File: config.mk
export PLATFORM = asap7
export DESIGN_NAME = muldiv_unit
export DESIGN_NICKNAME = d
export VERILOG_FILES = /design/src/rtl/muldiv_unit.sv
export SDC_FILE = /design/constraint.sdc
export NUM_CORES = 1
export LEC_CHECK = 0
export ABC_AREA = 1
export BUFFER_PORTS_ARGS = -buffer_cell BUFx2_ASAP7_75t_R
export CAP_MARGIN = 20
export CORE_ASPECT_RATIO = 0.9
export CORE_MARGIN = 2
export CORE_UTILIZATION = 40
export CORNER = TC
export CTS_BUF_LIST = BUFx4_ASAP7_75t_R BUFx8_ASAP7_75t_R
export DETAILED_ROUTE_END_ITERATION = 10
export HOLD_SLACK_MARGIN = 2.0
export PLACE_DENSITY = 0.6
export SLEW_MARGIN = 5
export SYNTH_ARGS = -nofsm -noshare
export SYNTH_HDL_FRONTEND = slang
export SYNTH_SLANG_ARGS = --single-unit
export TNS_END_PERCENT = 20
File: constraint.sdc
# times in ps, capacitances in fF
create_clock -name clk -period 1570 [get_ports clk]
set_clock_uncertainty 20 [all_clocks]
set_input_delay 157 -clock clk [delete_from_list [all_inputs] [get_ports clk]]
set_output_delay 157 -clock clk [all_outputs]
set_load 5 [all_outputs]
File: src/rtl/muldiv_unit.sv
// Iterative RV32M multiply/divide unit: radix-2 shift-add multiply and restoring
// divide, one operand bit per cycle, with divide-by-zero/overflow resolved at accept.
module muldiv_unit #(
  parameter int WIDTH = 32
) (
  input  logic             clk,
  input  logic             rst,
  input  logic             flush,
  input  logic             in_valid,
  output logic             in_ready,
  input  logic [2:0]       op,
  input  logic [WIDTH-1:0] a,
  input  logic [WIDTH-1:0] b,
  output logic             out_valid,
  input  logic             out_ready,
  output logic [WIDTH-1:0] out_result,
  output logic             busy
);

  localparam int CNT_W = $clog2(WIDTH);
  localparam logic [WIDTH-1:0] MIN_NEG = {1'b1, {(WIDTH-1){1'b0}}};

  typedef enum logic [1:0] {IDLE, CALC, DONE} state_t;

  state_t             r_state;
  state_t             w_state_nxt;
  logic [2:0]         r_op;
  logic               r_neg_q;
  logic               r_neg_r;
  logic [WIDTH-1:0]   r_b;
  logic [2*WIDTH-1:0] r_acc;
  logic [CNT_W-1:0]   r_count;
  logic [WIDTH-1:0]   r_out_result;

  logic               w_accept;
  logic               w_a_signed, w_b_signed;
  logic               w_a_neg, w_b_neg;
  logic [WIDTH-1:0]   w_a_mag, w_b_mag;
  logic               w_div_zero, w_div_ovf, w_special;
  logic [WIDTH-1:0]   w_special_res;
  logic [WIDTH:0]     w_mul_sum;
  logic [WIDTH:0]     w_rem_sh;
  logic               w_ge;
  logic [WIDTH:0]     w_rem_new;
  logic [2*WIDTH-1:0] w_acc_nxt;
  logic [2*WIDTH-1:0] w_prod;
  logic [WIDTH-1:0]   w_quo, w_rem;
  logic [WIDTH-1:0]   w_final;

  assign w_accept = in_valid && (r_state == IDLE) && !flush;

  // NOTE: every variable written in always_comb gets a default first, so no latch is inferred.
  always_comb begin
    w_a_signed = 1'b0;
    w_b_signed = 1'b0;
    case (op)
      3'd0, 3'd1, 3'd4, 3'd6: begin
        w_a_signed = 1'b1;
        w_b_signed = 1'b1;
      end
      3'd2:    w_a_signed = 1'b1;
      default: ;
    endcase
  end

  assign w_a_neg = w_a_signed & a[WIDTH-1];
  assign w_b_neg = w_b_signed & b[WIDTH-1];
  assign w_a_mag = w_a_neg ? -a : a;
  assign w_b_mag = w_b_neg ? -b : b;

  assign w_div_zero    = op[2] && (b == '0);
  assign w_div_ovf     = op[2] && !op[0] && (a == MIN_NEG) && (b == '1);
  assign w_special     = w_div_zero || w_div_ovf;
  assign w_special_res = w_div_zero ? (op[1] ? a : '1) : (op[1] ? '0 : a);

  // One iteration of either algorithm on the shared {hi, lo} accumulator.
  assign w_mul_sum = {1'b0, r_acc[2*WIDTH-1:WIDTH]} + ({1'b0, r_b} & {(WIDTH+1){r_acc[0]}});
  assign w_rem_sh  = r_acc[2*WIDTH-1:WIDTH-1];
  assign w_ge      = (w_rem_sh >= {1'b0, r_b});
  assign w_rem_new = w_ge ? (w_rem_sh - {1'b0, r_b}) : w_rem_sh;
  assign w_acc_nxt = r_op[2] ? {w_rem_new[WIDTH-1:0], r_acc[WIDTH-2:0], w_ge}
                             : {w_mul_sum, r_acc[WIDTH-1:1]};

  assign w_prod = r_neg_q ? -w_acc_nxt : w_acc_nxt;
  assign w_quo  = r_neg_q ? -w_acc_nxt[WIDTH-1:0] : w_acc_nxt[WIDTH-1:0];
  assign w_rem  = r_neg_r ? -w_acc_nxt[2*WIDTH-1:WIDTH] : w_acc_nxt[2*WIDTH-1:WIDTH];

  always_comb begin
    case (r_op)
      3'd0:       w_final = w_prod[WIDTH-1:0];
      3'd4, 3'd5: w_final = w_quo;
      3'd6, 3'd7: w_final = w_rem;
      default:    w_final = w_prod[2*WIDTH-1:WIDTH];
    endcase
  end

  // NOTE: sequential state uses non-blocking assignments so all registers update together.
  always_ff @(posedge clk or posedge rst) begin
    if (rst) r_state <= IDLE;
    else     r_state <= w_state_nxt;
  end

  always_comb begin
    w_state_nxt = r_state;
    case (r_state)
      IDLE:    if (w_accept) w_state_nxt = w_special ? DONE : CALC;
      CALC:    if (r_count == '0) w_state_nxt = DONE;
      DONE:    if (out_ready) w_state_nxt = IDLE;
      default: w_state_nxt = IDLE;
    endcase
    if (flush) w_state_nxt = IDLE;
  end

  always_comb begin
    in_ready  = (r_state == IDLE);
    busy      = (r_state != IDLE);
    out_valid = (r_state == DONE);
  end

  assign out_result = r_out_result;

  // NOTE: datapath registers are reset too, so idle outputs never carry X.
  always_ff @(posedge clk or posedge rst) begin
    if (rst) begin
      r_op         <= '0;
      r_neg_q      <= 1'b0;
      r_neg_r      <= 1'b0;
      r_b          <= '0;
      r_acc        <= '0;
      r_count      <= '0;
      r_out_result <= '0;
    end else if (!flush) begin
      if (w_accept) begin
        r_op    <= op;
        r_neg_q <= w_a_neg ^ w_b_neg;
        r_neg_r <= w_a_neg;
        r_b     <= w_b_mag;
        r_acc   <= {{WIDTH{1'b0}}, w_a_mag};
        r_count <= CNT_W'(WIDTH - 1);
        if (w_special) r_out_result <= w_special_res;
      end else if (r_state == CALC) begin
        r_acc   <= w_acc_nxt;
        r_count <= r_count - 1'b1;
        if (r_count == '0) r_out_result <= w_final;
      end
    end
  end

endmodule

==> results of run 1 <==
[critical path: cells and delay by family]
kind / cells / cell delay (ps)
AND/OR/NAND/NOR: 13 / 460
AO/OA/AOI/OAI: 3 / 101
buffers and inverters: 2 / 143
[sequential cells by signal, summed over array words and instances, names as in the netlist]
register,flops
r_b,32
r_count,5
r_op,3
r_state,2
r_neg_q,1
out_result,32
r_neg_r,1
r_acc,64
[power breakdown]
| part | internal, mW | total (mW) | switching (mW) |
|---|---|---|---|
| combinational | 0.516 | 1.47 | 0.953 |
| sequential | 0.155 | 0.217 | 0.0622 |
| clock | 0.0426 | 0.0898 | 0.0472 |
| total | 0.714 | 1.78 | 1.06 |
[cells in the mapped netlist, types with 7 or more instances]
cell | count | area share
INVx1 | 432 | 0.059
NOR2x1 | 425 | 0.12
NAND2x1 | 350 | 0.095
AOI21x1 | 285 | 0.10
OAI21x1 | 284 | 0.10
AO21x1 | 199 | 0.054
XOR2x2 | 150 | 0.075
DFFASRHQNx1 | 140 | 0.16
OA21x2 | 101 | 0.032
BUFx2 | 92 | 0.021
AND2x2 | 74 | 0.020
AND3x1 | 73 | 0.020
AO32x1 | 35 | 0.013
XNOR2x2 | 29 | 0.014
NAND3x1 | 27 | 0.013
MAJx2 | 26 | 0.011
NOR3x1 | 25 | 0.012
OAI22x1 | 20 | 0.0090
BUFx3 | 19 | 0.0052
OR3x1 | 19 | 0.0052
NAND2x2 | 18 | 0.0081
NOR2x2 | 17 | 0.0077
INVx2 | 15 | 0.0027
AO22x1 | 14 | 0.0057
AND5x1 | 8 | 0.0029
AOI22x1 | 8 | 0.0036
AND4x1 | 7 | 0.0022
[stage by stage]
stage                     area [sq um]  cells  hold slack (ps)
after detailed placement           334   3322             36.8
after global routing               339   3353             39.0
after CTS                          339   3353             36.4
after floorplan                    329   3081             34.8
final                              339   3353             36.7
after global placement             334   3322             36.5
[cells by family (layout without fill, tap and decap cells)]
group | Yosys count | in the layout
xor gates and xnor gates | 186 | 186
AOI/OAI and AO/OA | 956 | 956
buffers and inverters | 577 | 601
and+or+nand+nor | 1054 | 1054
adders and majority gates | 28 | 28
other | 1 | 140
DFF | 140 | 140
[area by class of cell]
class	instances	area (sq um)	share of cell area
clock buffers	18	3.15	0.00930
clock inverters	13	1.34	0.00396
inverters	448	20.0	0.0590
multi-input cells	2224	238	0.704
flip-flops and latches	140	53.1	0.157
well taps	248	7.23	0.0214
tie cells	140	6.12	0.0181
repair buffers	122	9.24	0.0273
[cells in the final DEF, fill, tap and decap left out, types with 23 or more instances in the layout]
| cell | netlist | final |
|---|---|---|
| TIEHIx1 | 1 | 140 |
| BUFx2 | 92 | 106 |
| MAJx2 | 26 | 26 |
| NAND3x1 | 27 | 27 |
| XNOR2x2 | 29 | 29 |
| INVx2 | 15 | 23 |
| AND2x2 | 74 | 74 |
| INVx1 | 432 | 426 |
| NAND2x1 | 350 | 350 |
| DFFASRHQNx1 | 140 | 140 |
| AND3x1 | 73 | 73 |
| OAI21x1 | 284 | 284 |
| AO21x1 | 199 | 198 |
| OA21x2 | 101 | 101 |
| AO32x1 | 35 | 35 |
| NOR2x1 | 425 | 425 |
| NOR3x1 | 25 | 25 |
| XOR2x2 | 150 | 150 |
| AOI21x1 | 285 | 285 |
[final timing paths]
check,from,slack [ps],to
min reg2reg,r_acc[24]$_DFFE_PP0P_,37,r_acc[24]$_DFFE_PP0P_
min,r_acc[24]$_DFFE_PP0P_,37,r_acc[24]$_DFFE_PP0P_
max,b[1],697,out_result[6]$_DFFE_PP0P_
min in group asynchronous,rst,84,r_b[18]$_DFFE_PP0P_
max reg2reg,r_acc[0]$_DFFE_PP0P_,792,out_result[23]$_DFFE_PP0P_
max in group asynchronous,rst,1273,out_result[25]$_DFFE_PP0P_
[routing by layer]
layer | up-vias | global-route usage | share of wire
M7 | - | 0 | 0
M5 | 2 | 0.0147 | 0.014
M2 | 14771 | 0.272 | 0.41
M4 | 115 | 0.0357 | 0.13
M3 | 1701 | 0.195 | 0.45
M6 | 0 | 0 | 0
M1 | 9697 | - | -
==> results.toml, run 1 <==
[setup_path]
path_class = "in -> reg"
end_kind = "flop"
worst_path_most_repeated_cell = "AND3x1"
cp.arrival_ps = 914
max_stage_delay_ps = 122
ff2ff_path_depth = 23
path_cells = "BUFx2 -> NOR2x1 -> AND2x2 -> NAND2x1 -> NOR3x1 -> AND3x1 -> NAND2x1 -> NOR2x1 -> AND3x1 -> AND3x1 -> AND3x1 -> AND3x1 -> NAND2x1 -> OAI21x1 -> AND2x2 -> INVx2 -> AOI21x1 -> AOI22x1"
cp_slowest_cell = "INVx2"
startpoint_type = "primary input"
critPathMaxFanout = 34
required_ps = 1610

[yosys]
ys_seq_elements = 140
synth_ff_type = "DFFASRHQNx1"
ys_async_sr_fraction = 1.00
synthAdderAreaFrac = 0.0118
avgSynthCellArea_sq_um = 0.110
synthesis.instances = 2942
synth_xor_area_frac = 0.0928
synth_warnings = 1
syn-cell-area_sq_um = 322
synth_comb_area_leader = "compound AO/OA/AOI/OAI gates"
synthSimpleGateAreaFrac = 0.307
synth_compound_area_frac = 0.328
yosysSeqAreaShare = 0.165
yosysUniqueCellTypes = 47

[global_route]
gr-usage-all-layers = 0.106
grt_max_degree = 91
grt_pass1_wl_mm = 13.7
globalRouteOverflowTotal = 0
grt_pass1_vias = 21894

[sta]
hold_violations = 0
final.setup.worst_slack_ps = 697
setup-violations-final = 0
post-route-period-util = 0.556
slew_headroom = 0.196
setup_tns_ps = 0
drv_slew = 0
fmax_mhz = 1150
min_period_ps = 873
rsz0062_at_grt = "no"
worst_pin_slew_ps = 257

[power_and_ir_drop]
leakage_nw = 239
vdd_drop_max_uv = 1860
p_per_area_nw_per_um2 = 5250
p_total_mw = 1.78

[job]
cap_violations = 0

[route]
drtPass1Iterations = 4
m2_length_mm = 3.91
route.detailed.drc = 0
route.vias.total = 26286
final_antenna_net_count = 0
drt-total-wl_mm = 9.48
post_drt_wl_per_cell_microns = 2.83
wl_m3_mm = 4.25
viasPerCell = 7.84
drtIter0Drc = 489
m4_length_mm = 1.19

[run_status]
status = "complete, no violations"

[place]
dp.final_hpwl_mm = 7.77
post-place-ws_ps = 640
numPortBuffers = 106
gp_congestion = 0.630

[finish]
area_growth_pct = 5.00
final_util = 0.424
drive_gt1_frac = 0.194
fillCellCount = 4421
antenna_cells = 0
nets = 3167

[clock_network]
cts_sinks = 140
clk_pin_slew_ps = 17
cts_setup_buffers = 0
cts_hold_buf = 0
cts.path.max_buffers = 2
cts_resized = 0
cts_root_buf = "BUFx8"
cts_tree = "done"
clock_latency_ps = 76
cts_max_level = 4
numCtsBuffers = 17

[die]
initial_core_util = 0.404
dieArea_sq_um = 1050
chipWidth_microns = 33.9
die_y_microns = 30.9
core_area_sq_um = 798
io-pin-count = 107
num_rows = 99

[worst_hold_path]
whs_path_depth = 1
hold_class = "reg -> reg"
(Power assumes the default switching activity.)
==> run 2: changes to the inputs <==
--- a/config.mk
+++ b/config.mk
@@ -5,7 +5,7 @@
 export SDC_FILE = /design/constraint.sdc
 export NUM_CORES = 1
 export LEC_CHECK = 0
-export ABC_AREA = 1
+export ABC_AREA = 0
 export BUFFER_PORTS_ARGS = -buffer_cell BUFx2_ASAP7_75t_R
 export CAP_MARGIN = 20
 export CORE_ASPECT_RATIO = 0.9
@@ -15,7 +15,7 @@
 export CTS_BUF_LIST = BUFx4_ASAP7_75t_R BUFx8_ASAP7_75t_R
 export DETAILED_ROUTE_END_ITERATION = 10
 export HOLD_SLACK_MARGIN = 2.0
-export PLACE_DENSITY = 0.6
+export PLACE_DENSITY = 0.62
 export SLEW_MARGIN = 5
 export SYNTH_ARGS = -nofsm -noshare
 export SYNTH_HDL_FRONTEND = slang
==> constraint.sdc (replaced) <==
# times in ps, capacitances in fF
create_clock -name clk -period 800 [get_ports clk]
set_clock_uncertainty 20 [all_clocks]
set_input_delay 80 -clock clk [delete_from_list [all_inputs] [get_ports clk]]
set_output_delay 80 -clock clk [all_outputs]
set_load 5 [all_outputs]
==> run 2 against run 1 <==
Synthesized cell count fell by 17%. Sequential share of layout area rose by 1.1 points. Design area fell by 6.5%. Global-route usage rose by 0.075 points. Clock power rose by 100%. First-iteration DRC count rose by 62%. Sequential power rose by 69%. Die area fell by 6.7%. Register-to-register slack got worse by 780 ps. Worst setup slack got worse by 680 ps. Wire length fell by 4.4%. Critical path type is now reg -> reg. Critical endpoint is now out_result[31]$_DFFE_PP0P_. Largest power group unchanged.
==> results.toml, run 2 <==
[run_status]
status = "complete, no violations"

[place]
placed_area_sq_um = 311
dp.final_hpwl_mm = 7.01
gp_congestion = 0.650
numPortBuffers = 106

[power_and_ir_drop]
leakage_nw = 237
vdd_drop_max_uv = 2240
p_per_area_nw_per_um2 = 7590
p_total_mw = 2.40

[yosys]
ys_async_sr_fraction = 1.00
syn-cell-area_sq_um = 298
synthesis.instances = 2438
yosysMostFrequentCell = "BUFx2"
yosysTopAreaCellShare = 0.178
yosysSeqAreaShare = 0.178
yosysTopAreaCell = "DFFASRHQNx1"
synthSimpleGateAreaFrac = 0.259
synthAdderAreaFrac = 0.0296
synth_ff_type = "DFFASRHQNx1"
synth_area_leaders = "DFFASRHQNx1 (18%), XNOR2x2 (10%), AO21x1 (5.7%)"
synth_comb_area_leader = "compound AO/OA/AOI/OAI gates"
avgSynthCellArea_sq_um = 0.122
synth_compound_area_frac = 0.333
ys_seq_elements = 140
yosys-top-cells-count = "BUFx2 (213), AO21x1 (195), XNOR2x2 (185), AND2x2 (169), INVx1 (152)"
yosysUniqueCellTypes = 42
synth_warnings = 1
synth_xor_area_frac = 0.125

[global_route]
globalRouteOverflowTotal = 0
grt_max_degree = 94
grt_pass1_vias = 21748
grt_pass1_wl_mm = 13.1
gr-usage-all-layers = 0.107

[sta]
min_period_ps = 787
whs_ps = 16.8
fmax_mhz = 1270
hold_violations = 0
post-route-period-util = 0.984
drv_slew = 0
setup-violations-final = 0
setup_tns_ps = 0
worst_pin_slew_ps = 270
rsz0062_at_grt = "no"
slew_headroom = 0.157

[clock_network]
cts_setup_buffers = 0
cts_sinks = 140
clock_latency_ps = 72
cts_resized = 0
cts_hold_buf = 0
cts_max_level = 4
clk_pin_slew_ps = 18
cts_tree = "done"
cts.path.max_buffers = 2
numCtsBuffers = 17
cts_root_buf = "BUFx8"

[route]
final_antenna_net_count = 0
viasPerCell = 9.08
drtIter0Drc = 794
route.detailed.drc = 0
drtPass1Iterations = 7
drt-total-wl_mm = 9.06
post_drt_wl_per_cell_microns = 3.21
route.vias.total = 25641

[setup_path]
timing.rr.start = "r_acc[0]$_DFFE_PP0P_"
cp-startpoint = "r_acc[0]$_DFFE_PP0P_"
critPathMaxFanout = 93
startpoint_type = "flop"
r2r_end = "out_result[31]$_DFFE_PP0P_"
required_ps = 832
end_kind = "flop"
cp.arrival_ps = 820
endpoint = "out_result[31]$_DFFE_PP0P_"
ff2ff_setup_slack_ps = 13
path_class = "reg -> reg"
ff2ff_path_depth = 16

[finish]
largest_reg_flops = 64
final_area_sq_um = 316
antenna_cells = 0
nets = 2646
final_cell_mix = "AO21x1 (195), XNOR2x2 (185), AND2x2 (169), INVx1 (150)"
fillCellCount = 3754
regMostFlops = "r_acc"
layout_commonest_cell = "AO21x1"
area_growth_pct = 6.28
drive_gt1_frac = 0.408

[job]
cap_violations = 0

[die]
initial_core_util = 0.405
core_area_sq_um = 735
chipWidth_microns = 32.8
num_rows = 95
dieArea_sq_um = 979
io-pin-count = 107
die_y_microns = 29.9

[worst_hold_path]
hold_class = "in -> async"
[run 2: cell count changes after synthesis, sizes merged, moves of 86 or more]
cell	delta
INV	-296
OAI21	-219
NOR2	-376
NAND2	-257
XOR2	-105
BUF	+86
AND2	+93
XNOR2	+151
AOI21	-216
[run 2: metal layers]
layer / up-vias / GRT usage / wire, microns
M7: - / 0 / 0
M6: 0 / 0 / 0
M5: 0 / 0.0236 / 268
M4: 194 / 0.0315 / 1120
M3: 1954 / 0.205 / 4230
M2: 14465 / 0.259 / 3440
M1: 9028 / - / -
[run 2: power breakdown]
part | switching (mW) | internal, mW | total, mW
Clock | 0.0987 | 0.0838 | 0.183
Combinational | 0.991 | 0.861 | 1.85
Sequential | 0.0869 | 0.279 | 0.366
Total | 1.18 | 1.22 | 2.40
[run 2: how the worst min path moves through the flow]
| stage | from | end | slack [ps] | cells past startpoint |
|---|---|---|---|---|
| after floorplan | out_result[4]$_DFFE_PP0P_ | out_result[4]$_DFFE_PP0P_ | 35 | 1 |
| after global placement | out_result[15]$_DFFE_PP0P_ | out_result[15]$_DFFE_PP0P_ | 38 | 1 |
| after detailed placement | out_result[4]$_DFFE_PP0P_ | out_result[4]$_DFFE_PP0P_ | 38 | 1 |
| after CTS | rst | r_acc[4]$_DFFE_PP0P_ | 10 | 2 |
| after global routing | rst | r_acc[1]$_DFFE_PP0P_ | 15 | 2 |
| final | rst | r_acc[1]$_DFFE_PP0P_ | 17 | 2 |
[run 2: kinds of logic (layout without fill, tap and decap cells)]
group | after synthesis | count (layout)
buffers and inverters | 367 | 375
other | 1 | 140
AND/OR/NAND/NOR | 834 | 834
AO/OA/AOI/OAI | 798 | 798
flip-flops | 140 | 140
adder cells (fa/ha/maj) | 66 | 66
XOR/XNOR | 232 | 232
[run 2: critical path, stage by stage, from the launching register on]
cell	delay [ps]
DFFASRHQNx1	86
BUFx10	45
BUFx6f	72
OR2x2	44
XNOR2x2	33
NAND2x1	18
OR3x1	40
OR3x1	32
AO21x1	27
NAND3x1	17
XNOR2x2	26
AO221x1	44
AND4x1	40
AO21x1	26
AND5x1	43
AO211x2	26
OA21x2	21
[run 2: final cells by class]
cell class / count / area [sq um] / area share
Tie cell: 140 / 6.12 / 0.0194
Inverter: 152 / 6.71 / 0.0212
Clock buffer: 18 / 3.08 / 0.00972
Timing Repair Buffer: 191 / 15.7 / 0.0498
Tap cell: 238 / 6.94 / 0.0219
Multi-Input combinational cell: 1930 / 223 / 0.703
Sequential cell: 140 / 53.1 / 0.168
Clock inverter: 14 / 2.19 / 0.00691
[run 2: through the flow]
stage	setup WS, ps	utilization	cells
after floorplan	1.13	-	2577
after global placement	12.2	0.423	2791
after detailed placement	3.65	0.423	2791
after CTS	56.8	0.430	2823
after global routing	22.6	0.430	2823
final	12.8	0.430	2823
==> run 3: changes to the inputs <==
--- a/config.mk
+++ b/config.mk
@@ -12,7 +12,6 @@
 export CORE_MARGIN = 2
 export CORE_UTILIZATION = 40
 export CORNER = TC
-export CTS_BUF_LIST = BUFx4_ASAP7_75t_R BUFx8_ASAP7_75t_R
 export DETAILED_ROUTE_END_ITERATION = 10
 export HOLD_SLACK_MARGIN = 2.0
 export PLACE_DENSITY = 0.62
==> constraint.sdc (replaced) <==
# times in ps, capacitances in fF
create_clock -name clk -period 720 [get_ports clk]
set_clock_uncertainty 20 [all_clocks]
set_input_delay 72 -clock clk [delete_from_list [all_inputs] [get_ports clk]]
set_output_delay 72 -clock clk [all_outputs]
set_load 5 [all_outputs]
==> run 3 against run 2 <==
Sequential share of layout area fell by 0.38 points. Combinational power increased by 15%. Hold slack got worse by 6.7 ps. Global-route usage is 0.23 points higher. Fmax increased by 10%. Register-to-register slack got worse by 6 ps. Via count is 1.3% higher. Power is 18% higher. Critical path type unchanged. Largest cell class unchanged.
==> results.toml, run 3 (synthesized netlist as in run 2, its figures left out) <==
[run_status]
status = "complete, no violations"

[sta]
hold_violations = 0
rsz0062_at_grt = "no"
min_period_ps = 713
slew_headroom = 0.0135
whs_ps = 10.2
fmax_mhz = 1400
drv_slew = 0
setup-violations-final = 0
worst_pin_slew_ps = 316
post-route-period-util = 0.991

[clock_network]
cts_max_level = 4
clock_latency_ps = 90
clk_pin_slew_ps = 13
cts_root_buf = "BUFx8"
cts.path.max_buffers = 2
cts_sinks = 140
numCtsBuffers = 17
cts_tree = "done"

[setup_path]
max_stage_delay_ps = 70
path_delay_family = "simple AND/OR/NAND/NOR gates"
ff2ff_setup_slack_ps = 7
cp.arrival_ps = 757
path_cells = "BUFx6f -> BUFx12f -> NOR2x1 -> XNOR2x2 -> NAND2x1 -> AO21x1 -> OR4x2 -> AND2x2 -> OAI21x1 -> AO221x1 -> AND3x1 -> AND5x2 -> AND4x1 -> OA21x2 -> OR5x1 -> AO31x2"
critPathMaxFanout = 84
worst-path-buf-inv = 2
path_class = "reg -> reg"
end_kind = "flop"
ff2ff_path_depth = 16
required_ps = 763
startpoint_type = "flop"
timing.rr.start = "r_acc[0]$_DFFE_PP0P_"
r2r_end = "out_result[28]$_DFFE_PP0P_"
cp_slowest_cell = "DFFASRHQNx1"

[global_route]
use_m2 = 0.259
grt_pass1_vias = 22172
gr-usage-all-layers = 0.109
grt_max_degree = 87
globalRouteOverflowTotal = 0
m4_usage = 0.0381
m3_usage = 0.213
grt_pass1_wl_mm = 13.4
grt.busiest_layer = "M2"

[power_and_ir_drop]
swShare = 0.472
p_clk_frac = 0.107
p_comb_frac = 0.752
leakage_nw = 251
p_int_mw = 1.49
p_total_mw = 2.82
vdd_drop_max_uv = 2610
p_per_area_nw_per_um2 = 8710
seqPwrFrac = 0.140
p_switching_mw = 1.33

[finish]
nets = 2705
area_growth_pct = 8.77
final_cell_mix = "AO21x1 (193), XNOR2x2 (185), AND2x2 (169), INVx1 (150)"
drive_gt1_frac = 0.423
final_area_sq_um = 324
final_util = 0.440
largest_reg_flops = 64
antenna_cells = 0
layout_commonest_cell = "AO21x1"
fillCellCount = 3773
instances_no_fill = 2881
regMostFlops = "r_acc"

[die]
die_y_microns = 29.9
num_rows = 95
io-pin-count = 107
chipWidth_microns = 32.8
dieArea_sq_um = 979
core_area_sq_um = 735
initial_core_util = 0.405

[route]
final_antenna_net_count = 0
route.detailed.drc = 0
route.vias.total = 25973
viasPerCell = 9.02
drt-total-wl_mm = 9.25
drtIter0Drc = 904
post_drt_wl_per_cell_microns = 3.21
drtPass1Iterations = 4

[place]
dp.final_hpwl_mm = 7.27
place_inst = 2839
gp_congestion = 0.625
numPortBuffers = 106
placed_area_sq_um = 316

[worst_hold_path]
hold_class = "in -> reg"
hp-start = "b[10]"
holdPathEnd = "r_b[10]$_DFFE_PP0P_"
whs_path_depth = 4

[job]
cap_violations = 0
[run 3: power groups by stage]
stage               sequential, mW  combinational [mW]  clock, mW
global route                 0.401                2.19      0.315
CTS                          0.398                2.09      0.305
global placement             0.401                2.07          0
floorplan                    0.371                1.78          0
finish                       0.396                2.12      0.303
detailed placement           0.402                2.08          0
[run 3: final cells by class]
class,count,area [sq um],share of cell area
inverters,152,6.71,0.0207
tie cells,140,6.12,0.0189
repair buffers,250,21.2,0.0654
flip-flops and latches,140,53.1,0.164
multi-input cells,1930,223,0.688
clock buffers,21,5.99,0.0185
clock inverters,10,1.18,0.00365
well taps,238,6.94,0.0214
[run 3: worst max path at each step]
stage	startpoint	to	slack [ps]	cells after the start
floorplan	r_acc[0]$_DFFE_PP0P_	out_result[26]$_DFFE_PP0P_	-48	25
global placement	b[4]	out_result[25]$_DFFE_PP0P_	4	15
detailed placement	b[4]	out_result[2]$_DFFE_PP0P_	-5	15
CTS	r_acc[33]$_DFFE_PP0P_	out_result[31]$_DFFE_PP0P_	15	15
global route	r_acc[0]$_DFFE_PP0P_	out_result[31]$_DFFE_PP0P_	0.5	17
finish	r_acc[0]$_DFFE_PP0P_	out_result[28]$_DFFE_PP0P_	7	16
[run 3: metrics by stage]
stage	setup TNS, ps	setup slack [ps]
2_1_floorplan	-686	-48.4
3_3_place_gp	0	3.59
3_5_place_dp	-13.6	-5.14
4_1_cts	0	15.3
5_1_grt	0	0.513
6_report	0	6.64
[run 3: what timing repair did]
item | in CTS | in global routing
setup buffers | 0 | 7
endpoints found under the hold margin | 16 | 10
setup endpoints to repair | 0 | 14
resized for setup | 0 | 6
hold buffers | 3 | 1
[run 3: metal layers]
layer	vias to the layer above	wire, microns
M3	1969	4410
M7	-	0
M4	187	1190
M5	4	209
M1	9145	-
M2	14668	3430
M6	0	4
[run 3: worst register-to-register path, delay by kind of cell (launching register included)]
family          cells  stage delay [ps]
simple gates        8              346
compound gates      5              138
buf+inv             2               81
flops               1               70
xor+xnor            1               40
